$ cat src/rtl/regfile_write_arbiter.sv
`default_nettype none
// ============================================================================
// Module   : regfile_write_arbiter
// Purpose  : Owns the single register file write port (wa/wd/we) and shares
//            it between two write requesters with round-robin arbitration and
//            a valid/ready handshake. After reset, or on clr, it sweeps zero
//            into every register address before accepting requests.
// Ports    :
//   clk, rst             clock (posedge), asynchronous active-high reset
//   req0_valid/addr/data requester 0 write request
//   req0_ready           requester 0 accepted this cycle
//   req1_valid/addr/data requester 1 write request
//   req1_ready           requester 1 accepted this cycle
//   clr                  start a new zeroing sweep
//   busy                 sweep in progress
//   init_done            one-cycle pulse after the last sweep write
//   wa, wd, we           register file write port
// Revision : 1.0 - initial release
// ============================================================================
module regfile_write_arbiter #(
  parameter int          DATA_W       = 4,
  parameter int          ADDR_W       = 3,
  parameter int unsigned ZERO_PROTECT = 0
) (
  input  logic              clk,
  input  logic              rst,
  input  logic              req0_valid,
  input  logic [ADDR_W-1:0] req0_addr,
  input  logic [DATA_W-1:0] req0_data,
  output logic              req0_ready,
  input  logic              req1_valid,
  input  logic [ADDR_W-1:0] req1_addr,
  input  logic [DATA_W-1:0] req1_data,
  output logic              req1_ready,
  input  logic              clr,
  output logic              busy,
  output logic              init_done,
  output logic [ADDR_W-1:0] wa,
  output logic [DATA_W-1:0] wd,
  output logic              we
);

  typedef enum logic [0:0] {
    ST_INIT = 1'b0,
    ST_RUN  = 1'b1
  } state_t;

  localparam logic [ADDR_W-1:0] C_CNT_LAST = '1;
  localparam logic [ADDR_W-1:0] C_CNT_ONE  = ADDR_W'(1);

  state_t            state_q, state_d;
  logic [ADDR_W-1:0] cnt_q, cnt_d;
  logic              ptr_q, ptr_d;
  logic              init_done_q, init_done_d;

  logic              grant_valid;
  logic              grant_sel;
  logic [ADDR_W-1:0] grant_addr;
  logic [DATA_W-1:0] grant_data;

  // Grant selection: a lone requester always wins; a contested cycle goes to
  // the requester named by ptr.
  always_comb begin
    grant_valid = 1'b0;
    grant_sel   = 1'b0;
    if (state_q == ST_RUN) begin
      grant_valid = req0_valid | req1_valid;
      if (req0_valid && req1_valid) begin
        grant_sel = ptr_q;
      end else begin
        grant_sel = req1_valid;
      end
    end
    grant_addr = grant_sel ? req1_addr : req0_addr;
    grant_data = grant_sel ? req1_data : req0_data;
  end

  // Write port and handshake outputs. rst gates them combinationally so the
  // port goes quiet the moment reset is asserted, not at the next edge.
  always_comb begin
    we         = 1'b0;
    wa         = '0;
    wd         = '0;
    req0_ready = 1'b0;
    req1_ready = 1'b0;
    busy       = 1'b1;
    if (!rst) begin
      case (state_q)
        ST_INIT: begin
          we = 1'b1;
          wa = cnt_q;
        end
        ST_RUN: begin
          busy = 1'b0;
          if (grant_valid) begin
            req0_ready = ~grant_sel;
            req1_ready = grant_sel;
            wa         = grant_addr;
            wd         = grant_data;
            // Protected address 0 still handshakes, but the write is dropped.
            we         = !((ZERO_PROTECT != 0) && (grant_addr == '0));
          end
        end
        default: begin
          busy = 1'b1;
        end
      endcase
    end
  end

  assign init_done = init_done_q;

  // Next-state logic.
  always_comb begin
    state_d     = state_q;
    cnt_d       = cnt_q;
    ptr_d       = ptr_q;
    init_done_d = 1'b0;
    case (state_q)
      ST_INIT: begin
        if (clr) begin
          cnt_d = '0;
        end else if (cnt_q == C_CNT_LAST) begin
          state_d     = ST_RUN;
          cnt_d       = '0;
          init_done_d = 1'b1;
        end else begin
          cnt_d = cnt_q + C_CNT_ONE;
        end
      end
      ST_RUN: begin
        // Every grant completes in its own cycle since ready follows valid.
        if (grant_valid) begin
          ptr_d = ~grant_sel;
        end
        if (clr) begin
          state_d = ST_INIT;
          cnt_d   = '0;
        end
      end
      default: begin
        state_d = ST_INIT;
        cnt_d   = '0;
      end
    endcase
  end

  always_ff @(posedge clk or posedge rst) begin
    if (rst) begin
      state_q     <= ST_INIT;
      cnt_q       <= '0;
      ptr_q       <= 1'b0;
      init_done_q <= 1'b0;
    end else begin
      state_q     <= state_d;
      cnt_q       <= cnt_d;
      ptr_q       <= ptr_d;
      init_done_q <= init_done_d;
    end
  end

endmodule
`default_nettype wire
$ cat config.mk
export PLATFORM = ihp-sg13g2
export DESIGN_NAME = regfile_write_arbiter
export DESIGN_NICKNAME = d
export VERILOG_FILES = /design/src/rtl/regfile_write_arbiter.sv
export SDC_FILE = /design/constraint.sdc
export NUM_CORES = 1
export LEC_CHECK = 0
export BUFFER_PORTS_ARGS = -buffer_cell sg13g2_buf_2
export CORE_AREA = 18 18 81 84
export DETAILED_ROUTE_END_ITERATION = 8
export DIE_AREA = 0 0 99 102
export RECOVER_POWER = 25
export SETUP_SLACK_MARGIN = 0.1
export SKIP_LAST_GASP = 1
export SYNTH_ARGS = -nofsm -noshare
export SYNTH_HDL_FRONTEND = slang
export SYNTH_SLANG_ARGS = --single-unit
$ cat constraint.sdc
create_clock -name clk -period 2.3 [get_ports clk]
set_input_delay 0.46 -clock clk [delete_from_list [all_inputs] [get_ports clk]]
set_output_delay 0.46 -clock clk [all_outputs]
set_load 0.01 [all_outputs]
==> impl_metrics.tcl, run 1 <==
set metrics [dict create \
    critical-path-top-delay-family "simple AND/OR/NAND/NOR gates" \
    detailed_place.area_mm2 0.001056 \
    die_y_um 102 \
    critical_path_required_ns 1.84 \
    numPortBuffers 30 \
    tritoncts_num_sinks 6 \
    largest_cells_by_area_after_synthesis "dfrbpq_1, mux2_1, nand3_1" \
    htree_num_levels 1 \
    hold_path_class "register to register" \
    pre_cts_ws_ns 0.6158 \
    first_iter_violations 12 \
    run_status "complete, no violations" \
    critical_path_maximum_fanout 7 \
    worstSkewPairLatency_ns 0.14 \
    antenna_found_initial 0 \
    wirelength_mm 1.999 \
    top_layer_used "Metal3" \
    drc 0 \
    setup.worst_path.start_class "primary input" \
    critical_path.endpoint_type "output pin" \
    final_max_slew_viol_count 0 \
    seq_area_frac_synth_pct 36.00 \
    wl_metal4_um 0 \
    synth_area_um2 816.5 \
    stdcell_count 89 \
    starting_density_of_the_core_pct 20.36 \
    max_fanout_violation_count 0 \
    fin_skew_ns 0.003353 \
    antenna_cells 0 \
    number_of_global_route_vias_before_repair 508 \
    cts_made_buffers 3 \
    power.ir.vdd_worst_uv 1000 \
    final_layout_size_suffix_gt1_share_pct 37.08 \
    report.final.setup_viol 0 \
    tightest_slew_ns 0.2063 \
    final_cell_mix "buf_2, nand3_1, and2_1" \
    clock_tree_from_tritoncts "built" \
    global_route.overflow_total 0 \
    max-cap-violations 0 \
    clk_root_buffer_cell "buf_2" \
    syn_to_final_growth_pct 32.44 \
    fin_area_mm2 0.001081 \
    postSynthCellCount 56 \
    crit_path_max_incr_delay_ns 0.20 \
    worst-setup-path-type "primary input to output pin" \
    final.setup.tns_ns 0 \
    fin_crit_ns 1.673 \
    timing.max_slew.rel_slack_pct 91.77 \
    postCtsHoldBufs 0 \
    finalNetCount 110 \
    clk_pin_slew_worst_paths_ns 0.04 \
    synth.yosys.warnings 1 \
    maxClockFrequency_mhz 597.9 \
    cts_post_setup_buffers_inserted 0 \
    cp_cell_sequence "buf_2, and2_1, and2_1, mux2_1, a21o_1, buf_2" \
    core.rowCount 17 \
    final_hold_viol_count 0 \
    design.die.area_mm2 0.01010 \
    p_leak_nw 183.8 \
    floorplan.die.width_um 99 \
    tapcell.inserted 0 \
    dpl.cell_count 86 \
    fin_total_pwr_w 0.0002467 \
    coreArea_mm2 0.004010 \
    timing.final.crit_share_pct 72.72 \
    final.setup.worst_slack_ns 0.6275 \
    synthDominantCellAreaShare_pct 36.00 \
    antenna_left 0 \
    rsz0062_at_grt "false" \
    yosys_register_bits 6 \
    global_route_wire_length_before_repair_mm 3.175 \
    power_density_mw_per_mm2 228.1 \
    layout_commonest_cell "buf_2" \
    timing.critical_path.arrival_ns 1.21 \
    metal3WireLength_um 757 \
    synth.net_count 75 \
    post_cts_resize_count 0 \
    largest_net_degree_at_the_start_of_global_routing 9 \
    routedWlPerCell_um 22.46 \
    drt-pass1-iter-count 2 \
    drt-metal2-wl_mm 1.241 \
    top_level_ports 31 \
    track_usage_pct 2.941 \
    synth_cell_types 16 \
    critical_path.n_buffers_inverters 2 \
    route.detailed.vias_per_inst 5.146 \
    cts_buffer_depth 2 \
    synth.avg_cell_area_um2 14.58 \
    critical-path-slowest-cell "mux2_1" \
    place.gp.congestion 0.4503 \
    dp.final_hpwl_mm 1.733 \
    synth_top_area_cell "dfrbpq_1" \
    routed-via-count 458 \
]
## per-layer routing
metal | GRT usage (%) | vias to the layer above
Metal1 | - | 263
Metal2 | 7.334 | 195
Metal3 | 4.682 | 0
Metal4 | 0 | 0
Metal5 | 0 | -
## flip-flops by register name (all words and copies together) (netlist names)
| register | cells |
|---|---|
| cnt_q | 3 |
| init_done | 1 |
| state_q | 1 |
| ptr_q | 1 |
## path summary, 6_finish.rpt
check / start / endpoint / slack (ns) / depth (start not counted)
setup reg to reg: state_q / cnt_q[2] / 1.48 / 5
hold / removal: ptr_q / ptr_q / 0.30 / 1
setup / recovery: req1_valid / wa[1] / 0.63 / 6
max in group asynchronous: rst / ptr_q / 1.48 / 3
hold reg to reg: ptr_q / ptr_q / 0.30 / 1
min in group asynchronous: rst / cnt_q[2] / 0.80 / 3
## cell usage after synthesis (all sizes together)
cell / count
nor2: 6
and2: 7
xor2: 1
buf: 2
mux2: 5
dfrbpq: 6
nor3: 3
a21oi: 4
inv: 2
nand2b: 1
o21ai: 2
xnor2: 1
a21o: 1
nand2: 4
nand3: 8
nor2b: 3
## cell type report
| type | count | area [um^2] |
|---|---|---|
| Clock buffer | 3 | 27.22 |
| Fill cell | 297 | 2928 |
| Inverter | 2 | 10.89 |
| Multi-Input combinational cell | 46 | 464.5 |
| Sequential cell | 6 | 293.9 |
| Timing Repair Buffer | 32 | 284.9 |
## logic make-up (layout without fill, tap and decap cells)
family / count (synthesis) / count (layout) / share of synthesized area, %
compound gates: 7 / 7 / 8.222
buf+inv: 4 / 37 / 7.111
simple gates: 32 / 32 / 34.00
xor+xnor: 2 / 2 / 3.556
flops: 6 / 6 / 36.00
mux: 5 / 5 / 11.11
## metrics by stage
stage | utilization [%] | hold WS (ns)
2_1_floorplan | - | 0.2695
3_3_place_gp | 26.33 | 0.2954
3_5_place_dp | 26.33 | 0.2968
4_1_cts | 27.01 | 0.3075
5_1_grt | 26.97 | 0.3293
6_report | 26.97 | 0.2986
## power breakdown
group / total, W / switching [W] / internal (W)
sequential: 0.000158 / 0.00000580 / 0.000152
combinational: 0.0000391 / 0.0000170 / 0.0000221
clock: 0.0000493 / 0.0000236 / 0.0000256
Note: power is estimated with default switching activity, not from simulation.
==> inputs of run 2 (changes only) <==
--- a/config.mk
+++ b/config.mk
@@ -5,6 +5,7 @@
 export SDC_FILE = /design/constraint.sdc
 export NUM_CORES = 1
 export LEC_CHECK = 0
+export ABC_AREA = 1
 export BUFFER_PORTS_ARGS = -buffer_cell sg13g2_buf_2
 export CORE_AREA = 18 18 81 84
 export DETAILED_ROUTE_END_ITERATION = 8
==> constraint.sdc (replaced) <==
create_clock -name clk -period 1.66 [get_ports clk]
set_input_delay 0.332 -clock clk [delete_from_list [all_inputs] [get_ports clk]]
set_output_delay 0.332 -clock clk [all_outputs]
set_load 0.01 [all_outputs]
==> impl_metrics.tcl, run 2 <==
set metrics [dict create \
    power.switching_fraction_pct 17.83 \
    hold-path-cell-count 2 \
    xor_xnor_cell_area_share_of_the_yosys_netlist_pct 0 \
    synth_cell_types 16 \
    dpl.cell_count 95 \
    top_level_ports 31 \
    synth_compound_area_share_pct 19.36 \
    cts_buffer_depth 2 \
    post-synth-top-count-cell "inv_1" \
    post_cts_resize_count 0 \
    global_route.overflow_total 0 \
    fin_crit_ns 1.463 \
    p_leak_nw 185.4 \
    netlist_top_cells_count "inv_1, a21oi_1, o21ai_1" \
    seq_area_frac_synth_pct 36.90 \
    wirelength_mm 2.120 \
    die_y_um 102 \
    largest_cells_by_area_after_synthesis "dfrbpq_1, a21oi_1, o21ai_1" \
    drt-pass1-iter-count 2 \
    syn_to_final_growth_pct 34.85 \
    synth_area_um2 796.5 \
    antenna_cells 0 \
    synth.yosys.warnings 1 \
    global_route_wire_length_before_repair_mm 3.240 \
    htree_num_levels 1 \
    power_density_mw_per_mm2 302.2 \
    report.final.setup_viol 0 \
    synth_top_area_cell "dfrbpq_1" \
    switching_power_w 0.00005787 \
    timing.reg2reg.worst_path_depth 6 \
    final_cell_mix "buf_2, inv_1, a21oi_1" \
    p_seq_share_pct 65.9 \
    core.rowCount 17 \
    synthDominantCellAreaShare_pct 36.90 \
    worst-setup-path-type "primary input to output pin" \
    place.gp.congestion 0.4480 \
    critical_path_required_ns 1.33 \
    final.setup.tns_ns 0 \
    maxClockFrequency_mhz 683.4 \
    finalHoldWorstSlack_ns 0.2939 \
    clk_root_buffer_cell "buf_2" \
    floorplan.die.width_um 99 \
    tapcell.inserted 0 \
    track_usage_pct 2.952 \
    pre_cts_ws_ns 0.3045 \
    finalNetCount 119 \
    synthesized_area_fraction_occupied_by_and_or_nand_nor_cells_pct 30.75 \
    tightest_slew_ns 0.1960 \
    yosys_register_bits 6 \
    max_fanout_violation_count 0 \
    rsz0062_at_grt "false" \
    largest-register "cnt_q" \
    stdcell_count 98 \
    synth.avg_cell_area_um2 12.25 \
    final_layout_size_suffix_gt1_share_pct 40.82 \
    n_fill_cell 292 \
    antenna_left 0 \
    clock_tree_from_tritoncts "built" \
    drc 0 \
    max-cap-violations 0 \
    starting_density_of_the_core_pct 19.86 \
    cts_made_buffers 3 \
    run_status "complete, no violations" \
    number_of_global_route_vias_before_repair 511 \
    timing.max_slew.rel_slack_pct 92.18 \
    crit_path_max_incr_delay_ns 0.17 \
    power.ir.vdd_worst_uv 1572 \
    largest_net_degree_at_the_start_of_global_routing 9 \
    final_max_slew_viol_count 0 \
    critical_path_maximum_fanout 8 \
    internal_power_w 0.0002665 \
    postSynthCellCount 65 \
    dp.final_hpwl_mm 1.852 \
    combPwrFrac_pct 13.9 \
    final.setup.worst_slack_ns 0.1967 \
    routedWlPerCell_um 21.63 \
    first_iter_violations 49 \
    share_clk_of_total_power_pct 20.1 \
    critical-path-slowest-cell "inv_1" \
    postSynth.topFlopCell "dfrbpq_1" \
    hold_path_class "register to register" \
    postCtsHoldBufs 0 \
    fin_skew_ns 0.0007529 \
    clk_pin_slew_worst_paths_ns 0.03 \
    worstSkewPairLatency_ns 0.14 \
    tritoncts_num_sinks 6 \
    critical_path.endpoint_type "output pin" \
    layout_commonest_cell "buf_2" \
    cp_cell_sequence "buf_2, inv_1, nand2_1, nor2_2, nand2_1, o21ai_1, buf_2" \
    final_hold_viol_count 0 \
    route.detailed.vias_per_inst 5.133 \
    coreArea_mm2 0.004010 \
    main_combinational_cell_family_by_area_after_synthesis "simple AND/OR/NAND/NOR gates" \
    timing.critical_path.arrival_ns 1.13 \
    timing.final.crit_share_pct 88.15 \
    design.die.area_mm2 0.01010 \
    largest_reg_flops 3 \
    mux_share_of_post_synthesis_cell_area_pct 0 \
    numPortBuffers 30 \
    synth.net_count 84 \
    routed-via-count 503 \
    setup.worst_path.start_class "primary input" \
    cts_post_setup_buffers_inserted 0 \
    antenna_found_initial 0 \
]
==> run 2: cell count changes in the layout (fill, tap and decap cells not counted), sizes merged, moves of 2 or more <==
cell / change
a21oi: +5
nor2b: -2
and2: -6
o21ai: +6
nand2: +5
nand3: -2
inv: +11
nand2b: +2
mux2: -5
==> run 2: critical path, delay by kind of cell <==
kind	cells	cell delay, ns
and+or+nand+nor	3	0.36
buffers and inverters	3	0.36
AOI/OAI and AO/OA	1	0.09
==> run 2: power by group through the flow <==
stage,sequential [W],clock (W),combinational [W]
after detailed placement,0.000216,0,0.0000464
final,0.000214,0.0000653,0.0000452
after global placement,0.000216,0,0.0000454
after global routing,0.000214,0.0000745,0.0000510
after CTS,0.000214,0.0000668,0.0000467
after floorplan,0.000215,0,0.0000221
==> run 2: final timing paths <==
kind	slack, ns	to	from
worst min-delay path	0.29	ptr_q	ptr_q
min in group asynchronous	0.59	init_done	rst
worst max-delay path	0.20	wa[1]	rst
worst max register to register	0.86	cnt_q[2]	state_q
worst min register to register	0.29	ptr_q	ptr_q
max in group asynchronous	1.05	ptr_q	rst
==> run 2: logic make-up (layout without fill, tap and decap cells) <==
group,Yosys count,after routing
simple gates,28,28
buf+inv,14,47
compound gates,17,17
flops,6,6
==> run 2: through the flow <==
step           total power [W]  area [um^2]  util [%]
3_5_place_dp         0.0002625         1052     26.24
4_1_cts              0.0003276         1080     26.92
3_3_place_gp         0.0002614         1052     26.24
2_1_floorplan        0.0002371        796.5         -
5_1_grt              0.0003399         1074     26.79
6_report             0.0003245         1074     26.79
==> run 2: layer usage <==
layer | track usage (%) | wire, um | share of wire (%) | vias up
Metal3 | 4.348 | 1068 | 50 | 0
Metal2 | 7.804 | 1051 | 50 | 224
Metal5 | 0 | 0 | 0 | -
Metal4 | 0 | 0 | 0 | 0
Metal1 | - | - | - | 279
==> run 2: area by class of cell <==
cell class	instances	area, um^2	area share (%)
sequential	6	293.9	27.37
multi-input combinational	45	399.2	37.16
clock buffer	3	27.22	2.534
inverter	13	74.39	6.926
timing repair buffer	31	279.4	26.01
==> inputs of run 3 (changes only) <==
--- a/config.mk
+++ b/config.mk
@@ -6,7 +6,7 @@
 export NUM_CORES = 1
 export LEC_CHECK = 0
 export ABC_AREA = 1
-export BUFFER_PORTS_ARGS = -buffer_cell sg13g2_buf_2
+export BUFFER_PORTS_ARGS = -buffer_cell sg13g2_buf_4
 export CORE_AREA = 18 18 81 84
 export DETAILED_ROUTE_END_ITERATION = 8
 export DIE_AREA = 0 0 99 102
==> impl_metrics.tcl, run 3 (synthesis results as in run 2) <==
set metrics [dict create \
    run_status "complete, no violations" \
    top_level_ports 31 \
    route.detailed.vias_per_inst 5.347 \
    p_seq_share_pct 63.3 \
    rsz0062_at_grt "false" \
    largest-register "cnt_q" \
    max_fanout_violation_count 0 \
    tritoncts_num_sinks 6 \
    n_fill_cell 276 \
    cts_made_buffers 3 \
    power.ir.vdd_worst_uv 1891 \
    die_y_um 102 \
    starting_density_of_the_core_pct 19.86 \
    final_max_slew_viol_count 0 \
    maxClockFrequency_mhz 684.5 \
    fin_skew_ns 0.0007364 \
    numPortBuffers 30 \
    share_clk_of_total_power_pct 19.9 \
    clk_root_buffer_cell "buf_2" \
    postCtsHoldBufs 0 \
    dp.final_hpwl_mm 1.906 \
    final_layout_size_suffix_gt1_share_pct 40.82 \
    place.gp.congestion 0.4413 \
    routed-via-count 524 \
    design.die.area_mm2 0.01010 \
    clock_tree_from_tritoncts "built" \
    critical_path.endpoint_type "output pin" \
    drt-pass1-iter-count 4 \
    syn_to_final_growth_pct 55.35 \
    combPwrFrac_pct 16.7 \
    critical_path_required_ns 1.33 \
    number_of_global_route_vias_before_repair 549 \
    worst-setup-path-type "primary input to output pin" \
    critical_path_maximum_fanout 8 \
    floorplan.die.width_um 99 \
    critical_path.n_buffers_inverters 3 \
    clk_pin_slew_worst_paths_ns 0.04 \
    antenna_left 0 \
    report.final.setup_viol 0 \
    timing.final.crit_share_pct 88.00 \
    timing.critical_path.from "rst" \
    internal_power_w 0.0002777 \
    power.switching_fraction_pct 17.65 \
    worstSkewPairLatency_ns 0.14 \
    antenna_found_initial 0 \
    first_iter_violations 32 \
    critical-path-slowest-cell "inv_1" \
    fin_total_pwr_w 0.0003374 \
    core.rowCount 17 \
    critical-path-top-delay-family "simple AND/OR/NAND/NOR gates" \
    timing.critical_path.arrival_ns 1.13 \
    routedWlPerCell_um 22.28 \
    coreArea_mm2 0.004010 \
    global_route_wire_length_before_repair_mm 3.448 \
    switching_power_w 0.00005956 \
    cts_buffer_depth 2 \
    tightest_slew_ns 0.1990 \
    reg2reg_from "state_q" \
    cp_cell_sequence "buf_4, inv_1, nand2_1, nor2_2, nand2_1, o21ai_1, buf_4" \
    global_route.overflow_total 0 \
    drc 0 \
    timing.max_slew.rel_slack_pct 92.07 \
    final.setup.tns_ns 0 \
    track_usage_pct 3.202 \
    finalHoldWorstSlack_ns 0.2942 \
    max-cap-violations 0 \
    timing.hold.worst.start "ptr_q" \
    power_density_mw_per_mm2 272.7 \
    cts_post_setup_buffers_inserted 0 \
    wirelength_mm 2.183 \
    finalNetCount 119 \
    layout_commonest_cell "buf_4" \
    antenna_cells 0 \
    tapcell.inserted 0 \
    htree_num_levels 1 \
    largest_net_degree_at_the_start_of_global_routing 9 \
    fin_crit_ns 1.461 \
    hold_path_class "register to register" \
    final_cell_mix "buf_4, inv_1, a21oi_1" \
    crit_path_max_incr_delay_ns 0.16 \
    p_leak_nw 180.8 \
    largest_reg_flops 3 \
    setup.worst_path.start_class "primary input" \
    post_cts_resize_count 0 \
    final_hold_viol_count 0 \
]
-- run 3: cell type report --
type	instances	area (um^2)	area share (%)
multi-input cells	45	399.2	32.26
repair buffers	31	442.7	35.78
clock buffers	3	27.22	2.199
flip-flops and latches	6	293.9	23.75
inverters	13	74.39	6.012
-- run 3: worst paths after layout --
kind	to	slack [ns]	cells after the start
worst max-delay path	wa[1]	0.20	7
worst min-delay path	ptr_q	0.29	2
worst max register to register	cnt_q[2]	0.86	6
worst min register to register	ptr_q	0.29	2
max in group asynchronous	cnt_q[2]	1.07	2
min in group asynchronous	ptr_q	0.57	2
-- run 3: power by group through the flow --
| stage | clock, W | sequential [W] | combinational [W] |
|---|---|---|---|
| finish | 0.0000672 | 0.000214 | 0.0000565 |
| global route | 0.0000763 | 0.000215 | 0.0000627 |
| CTS | 0.0000683 | 0.000214 | 0.0000580 |
| detailed placement | 0 | 0.000216 | 0.0000576 |
| global placement | 0 | 0.000216 | 0.0000568 |
| floorplan | 0 | 0.000215 | 0.0000221 |
-- run 3: worst reg2reg max path, stage delays in order (launching register included) --
cell and delay, ns:
dfrbpq_1 0.23, inv_2 0.09, nand2_1 0.09, inv_1 0.08, nand2_2 0.07, o21ai_1 0.09, a21oi_1 0.04
-- run 3: layer usage --
layer | global-route usage [%] | wire length, um
Metal5 | 0 | 0
Metal4 | 0 | 6
Metal3 | 5.425 | 1167
Metal2 | 7.569 | 1010
-- run 3: through the flow --
stage                     setup slack, ns  cells  utilization, %  instance area (um^2)
final                              0.1991     98           30.86                  1237
after global routing              0.07861     98           30.86                  1237
after CTS                          0.2631     98           31.00                  1243
after detailed placement           0.2970     95           30.32                  1216
after global placement             0.3531     95           30.32                  1216
after floorplan                    0.5374     65               -                 796.5
